File: config.mk
export PLATFORM = asap7
export DESIGN_NAME = reg_access_ctrl
export DESIGN_NICKNAME = d
export VERILOG_FILES = /design/src/rtl/reg_access_ctrl.sv
export SDC_FILE = /design/constraint.sdc
export NUM_CORES = 1
export LEC_CHECK = 0
export BUFFER_PORTS_ARGS = -buffer_cell BUFx2_ASAP7_75t_R
export CORE_MARGIN = 1
export CORE_UTILIZATION = 55
export CORNER = TC
export DETAILED_ROUTE_END_ITERATION = 10
export GPL_TIMING_DRIVEN = 0
export PLACE_DENSITY = 0.92
export SLEW_MARGIN = 25
export SYNTH_ARGS = -nofsm -noshare
export SYNTH_HDL_FRONTEND = slang
export SYNTH_SLANG_ARGS = --single-unit
File: constraint.sdc
# times in ps, capacitances in fF
create_clock -name clk -period 630 [get_ports clk]
set_clock_uncertainty 15 [all_clocks]
set_input_delay 0 -clock clk [delete_from_list [all_inputs] [get_ports clk]]
set_output_delay 0 -clock clk [all_outputs]
set_load 1 [all_outputs]
File: src/rtl/reg_access_ctrl.sv
// reg_access_ctrl: one-at-a-time command -> register-block request/ack bridge with timeout.
// Ports:
//   clk, reset_L                        clock, async active-low reset
//   cmd_valid/cmd_ready                 command handshake
//   cmd_rd_wr, cmd_addr, cmd_wdata      command fields (1 = read)
//   req, rd_wr, addr, write_val         request pulse + held command to register block
//   ack, read_val                       completion pulse + read data from register block
//   rsp_valid/rsp_ready                 response handshake
//   rsp_rdata, rsp_timeout              response payload
//   stray_ack                           sticky: ack seen with no transaction waiting
module reg_access_ctrl #(
    parameter int unsigned TIMEOUT_CYC = 16
) (
    input  logic        clk,
    input  logic        reset_L,
    input  logic        cmd_valid,
    output logic        cmd_ready,
    input  logic        cmd_rd_wr,
    input  logic [3:0]  cmd_addr,
    input  logic [31:0] cmd_wdata,
    output logic        req,
    output logic        rd_wr,
    output logic [3:0]  addr,
    output logic [31:0] write_val,
    input  logic        ack,
    input  logic [31:0] read_val,
    output logic        rsp_valid,
    input  logic        rsp_ready,
    output logic [31:0] rsp_rdata,
    output logic        rsp_timeout,
    output logic        stray_ack
);
    typedef enum logic [1:0] {IDLE, REQ, WAIT, RSP} state_t;
    localparam logic [7:0] LAST = 8'(TIMEOUT_CYC - 1);
    state_t      state_q;
    logic [7:0]  cnt_q;
    logic        cmd_ready_q, req_q, rd_wr_q, rsp_valid_q, rsp_timeout_q, stray_q;
    logic [3:0]  addr_q;
    logic [31:0] write_val_q, rsp_rdata_q;
    assign cmd_ready   = cmd_ready_q;
    assign req         = req_q;
    assign rd_wr       = rd_wr_q;
    assign addr        = addr_q;
    assign write_val   = write_val_q;
    assign rsp_valid   = rsp_valid_q;
    assign rsp_rdata   = rsp_rdata_q;
    assign rsp_timeout = rsp_timeout_q;
    assign stray_ack   = stray_q;
    // cmd_ready is registered so it stays low until the first edge after reset release
    always_ff @(posedge clk or negedge reset_L) begin
        if (!reset_L) begin
            state_q       <= IDLE;
            cnt_q         <= '0;
            cmd_ready_q   <= 1'b0;
            req_q         <= 1'b0;
            rd_wr_q       <= 1'b0;
            addr_q        <= '0;
            write_val_q   <= '0;
            rsp_valid_q   <= 1'b0;
            rsp_rdata_q   <= '0;
            rsp_timeout_q <= 1'b0;
            stray_q       <= 1'b0;
        end else begin
            req_q <= 1'b0;
            if (ack && (state_q == IDLE || state_q == RSP))
                stray_q <= 1'b1;
            case (state_q)
                IDLE: begin
                    cmd_ready_q <= 1'b1;
                    if (cmd_valid && cmd_ready_q) begin
                        rd_wr_q     <= cmd_rd_wr;
                        addr_q      <= cmd_addr;
                        write_val_q <= cmd_wdata;
                        req_q       <= 1'b1;
                        cmd_ready_q <= 1'b0;
                        state_q     <= REQ;
                    end
                end
                REQ, WAIT: begin
                    if (ack) begin
                        rsp_rdata_q   <= rd_wr_q ? read_val : 32'h0;
                        rsp_timeout_q <= 1'b0;
                        rsp_valid_q   <= 1'b1;
                        state_q       <= RSP;
                    end else if (state_q == REQ) begin
                        cnt_q   <= '0;
                        state_q <= WAIT;
                    end else if (cnt_q == LAST) begin
                        rsp_rdata_q   <= 32'h0;
                        rsp_timeout_q <= 1'b1;
                        rsp_valid_q   <= 1'b1;
                        state_q       <= RSP;
                    end else begin
                        cnt_q <= cnt_q + {7'b0, cnt_q != 8'hFF};
                    end
                end
                RSP: begin
                    if (rsp_ready) begin
                        rsp_valid_q <= 1'b0;
                        cmd_ready_q <= 1'b1;
                        state_q     <= IDLE;
                    end
                end
                default: state_q <= IDLE;
            endcase
        end
    end
endmodule
==> results of run 1 <==
cell families after synthesis:
| logic type | count (synthesis) |
|---|---|
| other cells | 1 |
| compound gates | 93 |
| simple gates | 77 |
| buf+inv | 107 |
| flops | 84 |
metrics by stage:
stage               hold slack, ps  cells
floorplan                    -36.2    445
global placement              8.28    664
detailed placement           -11.2    666
CTS                          -68.9    820
repair_timing:
action                                 4_1_cts
endpoints found under the hold margin      168
gates resized for setup                      0
hold buffers                               138
==> metrics.txt, run 1 <==
adder-cell share of the synthesized area=0; Err=[ERROR DPL-0033] detailed placement checks failed during check placement.; register bit count reported by yosys=84; status=aborted with a tool error; Starting Density=0.570; Post-synth top flop=DFFASRHQNx1; post-CTS setup buffers=0; Placer Congestion=0.563; Commonest cells post-synth=DFFASRHQNx1, INVx1, AO21x1, NOR2x1, AO32x1; Ys Warns=1; CTS buffer count=9; synth top area cells=DFFASRHQNx1, INVx1, AO21x1; compound-gate portion of the synthesized area=0.183; # H-tree levels=3; clk root buf=BUFx2; dpl cell area=72.1 sq um; post-synthesis sequential area ratio=0.579; XOR/XNOR Fraction of Synth Area=0; Exit stage=global routing; largest family of logic cells by synthesized area=compound AO/OA/AOI/OAI gates; mapped cell area=55.0 sq um; Die Span X=12 microns; area leader, netlist=DFFASRHQNx1; dpl hpwl=957 microns; Max Buffers Root-to-Sink=2; Die Ht=12 microns; Synth top area share=0.579; I/O Buffers=147; Gate Count Post-Synth=362; simple-gate share of the synthesized area=0.131; clk sinks=84; row count=36; Async S/R FF share, synth=1.00; largest net degree at the start of global routing=38; Ports=148; Yosys cell types=35; average size of a mapped cell=0.152 sq um; Setup WS pre-CTS=354 ps
==> run 2, diff against run 1 <==
--- a/config.mk
+++ b/config.mk
@@ -7,11 +7,11 @@
 export LEC_CHECK = 0
 export BUFFER_PORTS_ARGS = -buffer_cell BUFx2_ASAP7_75t_R
 export CORE_MARGIN = 1
-export CORE_UTILIZATION = 55
+export CORE_UTILIZATION = 40
 export CORNER = TC
 export DETAILED_ROUTE_END_ITERATION = 10
 export GPL_TIMING_DRIVEN = 0
-export PLACE_DENSITY = 0.92
+export PLACE_DENSITY_LB_ADDON = 0.15
 export SLEW_MARGIN = 25
 export SYNTH_ARGS = -nofsm -noshare
 export SYNTH_HDL_FRONTEND = slang
==> metrics.txt, run 2 <==
Worst Setup Path Type=flop to flop; worst path required time=676 ps; commonest non-fill, non-tap cell in the layout=BUFx2; Fin Setup TNS=0 ps; RR Startpoint=cnt_q[6]; # Max-Cap Violations=0; power density cells=8780 mW/mm^2; Yosys cell types=35; drt pass-1 iters=4; Final Hold Viols=0; WL/cell=1.60 microns; row count=43; Max Buffers Root-to-Sink=2; most frequent cells in the layout=BUFx2, INVx1, DFFASRHQNx1, TIEHIx1; Max Clk Rate=3.34 GHz; XOR/XNOR Fraction of Synth Area=0; Setup crit start=cnt_q[6]; mapped cell area=55.0 sq um; fillcell total=615; Die Ht=13.7 microns; Leak=69.1 nW; core box area=135 sq um; DRC=0; Antenna Nets Post-Route=0; Sequential Power Share=0.351; clock tree from TritonCTS=done; Clock Latency Late Sink=64 ps; post_cts resized=0; adder-cell share of the synthesized area=0; Clk pwr share=0.132; Starting Density=0.406; Synth top area share=0.579; share of cells above drive strength 1=0.565; I/O Buffers=147; crit path DAT=346 ps; Comb power frac=0.517; worst-path fanout max=10; clk root buf=BUFx4; Area Growth Syn to Fin=74.1%; Initial DRC Count=142; VDD IR-drop max=3760 uV; Placer Congestion=0.541; Final Power=0.000841 W; synth top area cells=DFFASRHQNx1, INVx1, AO21x1; Gate Count Post-Synth=362; CP delay by family, top=simple AND/OR/NAND/NOR gates; post-CTS setup buffers=0; clk sinks=84; Post-synth top flop=DFFASRHQNx1; via count of the first global-routing pass=4670; # H-tree levels=3; Seq. cell area=31.8 sq um; simple-gate share of the synthesized area=0.131; dpl hpwl=940 microns; sw frac=0.335; DP Cell Count=680; Multi-input gate area=17.3 sq um; Final setup viols=0; register bit count reported by yosys=84; via-per-instance ratio=5.76; Routed Wire Length=1.58 mm; Async S/R FF share, synth=1.00; RSZ-0062 raised after global routing=no; average size of a mapped cell=0.152 sq um; area leader, netlist=DFFASRHQNx1; first-pass GRT wire length=2.19 mm; Worst-path clk slew=25 ps; Ys Warns=1; largest net degree at the start of global routing=35; P_sw=0.000282 W; Antenna Diode Count=0; Layout Cells excl Fill=987; Cell Chain, Critical Path=AND4x2 -> AND3x4 -> OAI21x1 -> BUFx6f -> AO32x2 -> BUFx2; Tcrit/Tclk final=0.475; max-slew violations=0; crit path launch type=flop; Die Span X=13.7 microns; CP peak stage delay=79 ps; Internal=0.000559 W; post-layout min period=299 ps; die area=188 sq um; Util after Layout=0.707; Worst-Margin Slew=132 ps; GRT Overall Usage=0.0887; Bufs and invs on worst path=2; Ports=148; Final Hold Slack=0.168 ps; Commonest cells post-synth=DFFASRHQNx1, INVx1, AO21x1, NOR2x1, AO32x1; Slew HR=0.587; largest family of logic cells by synthesized area=compound AO/OA/AOI/OAI gates; nets=970; Slowest cell on crit path=DFFASRHQNx1; Via Count=5688; post-synthesis sequential area ratio=0.579; HP Start=ack; compound-gate portion of the synthesized area=0.183; status=complete, no violations; CTS buffer count=9; total grt overflow=0; Setup crit end kind=flop; hold crit path type=input pin to flop; CTS Hold Buffers Added=140
run 2: cells by family after synthesis:
| family | after synthesis |
|---|---|
| and+or+nand+nor | 77 |
| buffers and inverters | 107 |
| AOI/OAI and AO/OA | 93 |
| other | 1 |
| DFF | 84 |
run 2: per-layer routing:
layer	vias to the layer above	routed length, microns	global-route usage
M5	0	91	0.0421
M1	2177	-	-
M6	0	0	0
M4	104	130	0.0283
M7	-	0	0
M3	387	818	0.168
M2	3020	536	0.200
run 2: power by group through the flow:
| stage | clock network (W) | registers [W] | logic, W |
|---|---|---|---|
| final | 0.000111 | 0.000295 | 0.000435 |
| after CTS | 0.000112 | 0.000294 | 0.000388 |
| after global routing | 0.000117 | 0.000299 | 0.000458 |
| after floorplan | 0 | 0.000294 | 0.000222 |
| after global placement | 0 | 0.000298 | 0.000325 |
| after detailed placement | 0 | 0.000299 | 0.000329 |
run 2: path summary, 6_finish.rpt:
check | cells after the start | slack [ps] | to
max in group asynchronous | 7 | 489 | cnt_q[7]
setup reg to reg | 6 | 331 | rsp_rdata[25]
hold reg to reg | 1 | 47 | rsp_timeout
hold / removal | 5 | 0.2 | rsp_timeout
setup / recovery | 6 | 331 | rsp_rdata[25]
min in group asynchronous | 6 | 14 | addr[2]
run 2: per-stage QoR:
stage / setup WS, ps / cell area, sq um
after floorplan: 369 / 58.6
after global placement: 355 / 71.9
after detailed placement: 352 / 72.5
after CTS: 334 / 84.8
after global routing: 323 / 95.8
final: 331 / 95.8
run 2: worst reg2reg max path: cells and delay by family (launching register included):
family                 cells  stage delay [ps]
AND/OR/NAND/NOR            2               86
flip-flops                 1               79
AO/OA/AOI/OAI              2               65
buffers and inverters      2               51
run 2: area by class of cell:
class	instances	area share
inverters	85	0.0394
clock inverters	1	0.00122
multi-input cells	170	0.181
flip-flops and latches	84	0.332
well taps	86	0.0262
repair buffers	440	0.340
tie cells	84	0.0384
clock buffers	15	0.0201
plain buffers	22	0.0213
No activity file was read; power rests on OpenSTA's default activity.
==> run 3, diff against run 2 <==
==> constraint.sdc (replaced) <==
# times in ps, capacitances in fF
create_clock -name clk -period 270 [get_ports clk]
set_clock_uncertainty 15 [all_clocks]
set_input_delay 0 -clock clk [delete_from_list [all_inputs] [get_ports clk]]
set_output_delay 0 -clock clk [all_outputs]
set_load 1 [all_outputs]
==> metrics.txt, run 3 (same netlist as run 2, synthesis figures left out) <==
Final Hold Viols=0; RSZ-0062 raised after global routing=yes; max-slew violations=0; hold crit path type=input pin to flop; r2r setup slk=1 ps; Worst-Margin Slew=137 ps; HP Start=ack; post-layout min period=269 ps; # H-tree levels=3; die area=188 sq um; Max Clk Rate=3.72 GHz; Layout Cells excl Fill=998; via-per-instance ratio=5.98; dpl cell area=72.5 sq um; Final Hold Slack=0.910 ps; Leak=70.6 nW; Setup crit end kind=flop; dpl hpwl=940 microns; Slew HR=0.572; total grt overflow=0; Routed Wire Length=1.69 mm; clk root buf=BUFx4; via count of the first global-routing pass=4762; status=complete, no violations; Initial DRC Count=191; Final setup viols=0; clk sinks=84; crit path DAT=301 ps; power density cells=19200 mW/mm^2; R2R cell count=4; WL/cell=1.70 microns; Hold EP=rsp_timeout; Worst Setup Path Type=flop to flop; Antenna Nets Post-Route=0; commonest non-fill, non-tap cell in the layout=BUFx2; Ports=148; largest net degree at the start of global routing=35; Antenna Diode Count=0; CTS buffer count=9; Tcrit/Tclk final=0.995; Placer Congestion=0.541; FF-to-FF End=cnt_q[6]; worst-path fanout max=5; drt pass-1 iters=4; Area Growth Syn to Fin=76.3%; Die Span X=13.7 microns; nets=981; share of cells above drive strength 1=0.572; Clock Latency Late Sink=64 ps; Via Count=5971; GRT Overall Usage=0.0902; Final Instance Area=97.0 sq um; Die Ht=13.7 microns; Worst-path clk slew=24 ps; RR Startpoint=cnt_q[1]; WHS Path Cells=5; clock tree from TritonCTS=done; Max Buffers Root-to-Sink=2; core box area=135 sq um; first-pass GRT wire length=2.23 mm; DRC=0; most frequent cells in the layout=BUFx2, INVx1, DFFASRHQNx1, TIEHIx1; row count=43; worst path required time=302 ps; VDD IR-drop max=8270 uV; crit path launch type=flop; Util after Layout=0.716; # Max-Cap Violations=0; Starting Density=0.406; I/O Buffers=147; DP Cell Count=680
==> run 3: cell types whose count changed in the layout (fill, tap and decap cells not counted) <==
cell	before	now
NAND2x1	4	3
BUFx2	450	443
AND4x2	1	2
BUFx3	6	21
AND4x1	3	2
BUFx4f	0	3
NAND2x2	0	1
==> run 3: repair_timing <==
| action | 4_1_cts | 5_1_grt |
|---|---|---|
| hold buffers | 142 | 148 |
| gates cloned | 1 | 0 |
| pin swaps | 2 | 2 |
| endpoints found under the hold margin | 165 | 82 |
| setup endpoints to repair | 31 | 55 |
| gates resized for setup | 4 | 10 |
| setup buffers | 6 | 6 |
==> run 3: where the power goes <==
part	total [W]	switching [W]	internal, W
Combinational	0.000918	0.000416	0.000503
Sequential	0.000687	0.000101	0.000586
Clock	0.000259	0.000125	0.000134
==> run 3: worst max path at each step <==
stage                  start            end  slack [ps]  cells after the start
detailed placement  cnt_q[0]  rsp_rdata[25]          -8                      5
finish              cnt_q[1]       cnt_q[6]           1                      4
CTS                 cnt_q[4]  rsp_rdata[22]         0.2                      6
global placement    cnt_q[0]  rsp_rdata[28]          -5                      5
global route        cnt_q[1]       cnt_q[6]          -1                      4
floorplan           cnt_q[4]  rsp_rdata[20]           9                      6
==> run 3: per-stage QoR <==
stage | setup WS [ps] | TNS, ps | total power, W
final | 1.35 | 0 | 0.00186
after CTS | 0.220 | 0 | 0.00178
after global routing | -1.03 | -4.21 | 0.00193
after floorplan | 9.27 | 0 | 0.00120
after global placement | -4.52 | -74.8 | 0.00145
after detailed placement | -7.87 | -174 | 0.00146
==> run 3: metal layers <==
metal	vias up	global-route usage	wire, microns
M7	-	0	0
M6	0	0	0
M5	0	0.0376	100
M4	106	0.0281	138
M3	454	0.177	886
M2	3212	0.201	568
M1	2199	-	-
==> run 3: cell type report <==
type,count,area (sq um)
repair buffers,452,33.7
clock buffers,15,1.92
flip-flops and latches,84,31.8
fillers,605,38.4
multi-input cells,170,17.4
tie cells,84,3.67
plain buffers,21,2.13
clock inverters,1,0.117
well taps,86,2.51
inverters,85,3.78
==> run 3: critical path, stage by stage (launching register included) <==
cell         delay, ps
DFFASRHQNx1         80
OR4x1               60
OR5x1               57
NAND2x1             14
AND3x1              25
==> run 4, diff against run 3 <==
--- a/config.mk
+++ b/config.mk
@@ -9,9 +9,10 @@
 export CORE_MARGIN = 1
 export CORE_UTILIZATION = 40
 export CORNER = TC
+export CTS_CLUSTER_DIAMETER = 15
 export DETAILED_ROUTE_END_ITERATION = 10
 export GPL_TIMING_DRIVEN = 0
-export PLACE_DENSITY_LB_ADDON = 0.15
+export PLACE_DENSITY_LB_ADDON = 0.05
 export SLEW_MARGIN = 25
 export SYNTH_ARGS = -nofsm -noshare
 export SYNTH_HDL_FRONTEND = slang
==> metrics.txt, run 4 (same netlist as run 2, synthesis figures left out) <==
status=complete, no violations; Final setup viols=0; Die Ht=13.7 microns; hold crit path type=input pin to asynchronous set/reset pin; Antenna Nets Post-Route=0; Initial DRC Count=114; Placer Congestion=0.545; Worst-Margin Slew=155 ps; Ports=148; Starting Density=0.406; Max Buffers Root-to-Sink=2; core box area=135 sq um; post-layout min period=265 ps; most frequent cells in the layout=BUFx2, INVx1, DFFASRHQNx1, TIEHIx1; share of cells above drive strength 1=0.572; largest net degree at the start of global routing=32; row count=43; Routed Wire Length=1.61 mm; first-pass GRT wire length=2.19 mm; crit path DAT=297 ps; Slew HR=0.514; Via Count=5729; Area Growth Syn to Fin=75.9%; via count of the first global-routing pass=4736; worst path required time=301 ps; max-slew violations=0; Leak=70.3 nW; Clock Latency Late Sink=64 ps; Fin Setup TNS=0 ps; worst-path fanout max=7; Tcrit/Tclk final=0.983; WL/cell=1.61 microns; Setup crit end kind=flop; # Max-Cap Violations=0; Die Span X=13.7 microns; clk sinks=84; drt pass-1 iters=4; Worst Setup Path Type=flop to flop; GRT Overall Usage=0.0886; DP Cell Count=680; via-per-instance ratio=5.73; dpl hpwl=932 microns; commonest non-fill, non-tap cell in the layout=BUFx2; DRC=0; nets=985; Final Hold Viols=0; Antenna Diode Count=0; power density cells=18700 mW/mm^2; Layout Cells excl Fill=1000; total grt overflow=0; Final Power=0.00181 W; Worst-path clk slew=24 ps; VDD IR-drop max=8080 uV; CTS buffer count=9; crit path launch type=flop; Max Clk Rate=3.77 GHz; clock tree from TritonCTS=done; die area=188 sq um; I/O Buffers=147; clk root buf=BUFx4; # H-tree levels=3
-- run 4: cell count changes in the layout (fill, tap and decap cells not counted), sizes merged --
| cell | delta |
|---|---|
| BUF | +2 |
-- run 4: timing repair --
| action | in CTS | in global routing |
|---|---|---|
| pin swaps | 3 | 2 |
| hold buffers | 142 | 149 |
| endpoints found under the hold margin | 167 | 83 |
| resized for setup | 4 | 6 |
| setup endpoints to repair | 32 | 50 |
| cloned | 1 | 1 |
| setup buffers | 8 | 6 |
-- run 4: final cells by class --
| type | instances | area (sq um) |
|---|---|---|
| fillers | 661 | 38.7 |
| repair buffers | 456 | 34.0 |
| flip-flops and latches | 84 | 31.8 |
| multi-input cells | 170 | 17.3 |
| inverters | 85 | 3.78 |
| tie cells | 84 | 3.67 |
| well taps | 86 | 2.51 |
| plain buffers | 21 | 2.04 |
| clock buffers | 13 | 1.47 |
| clock inverters | 1 | 0.0729 |
-- run 4: final timing paths --
path,start,to,slack (ps),depth (start not counted)
worst max register to register,cnt_q[1],rsp_rdata[11],5,6
min in group clk,cmd_valid,cmd_ready,5,6
max in group asynchronous,reset_L,cnt_q[7],138,6
worst max-delay path,cnt_q[1],rsp_rdata[11],5,6
worst min-delay path,reset_L,write_val[30],4,5
worst min register to register,rsp_timeout,rsp_timeout,48,1
-- run 4: per-layer routing --
| metal | share of wire | routed length, microns | up-vias | track usage |
|---|---|---|---|---|
| M1 | - | - | 2205 | - |
| M4 | 0.096 | 155 | 94 | 0.0298 |
| M5 | 0.051 | 83 | 0 | 0.0424 |
| M7 | 0 | 0 | - | 0 |
| M3 | 0.49 | 797 | 408 | 0.169 |
| M6 | 0 | 0 | 0 | 0 |
| M2 | 0.36 | 576 | 3022 | 0.197 |
-- run 4: report_power, final --
part           total [W]  switching [W]  internal (W)  leakage, nW
Combinational   0.000906       0.000404      0.000502         54.4
Sequential      0.000684      0.0000975      0.000587         14.0
Clock           0.000217       0.000117     0.0000997         1.90
Total            0.00181       0.000619       0.00119         70.3
-- run 4: per-stage QoR --
step / hold WS, ps / worst slack [ps] / area (sq um) / utilization
global placement: 8.51 / -5.29 / 71.9 / 0.531
CTS: -60.9 / 1.92 / 85.2 / 0.630
floorplan: -36.2 / 9.27 / 58.6 / -
finish: 4.24 / 4.58 / 96.7 / 0.714
detailed placement: 3.49 / -7.29 / 72.5 / 0.536
global route: 2.70 / -1.87 / 96.7 / 0.714
-- run 4: critical path, stage by stage (launching register included) --
cell and delay [ps]:
DFFASRHQNx1 77, NOR2x1 26, AND3x4 35, OAI21x1 14
BUFx6f 23, BUFx2 26, AO32x1 28
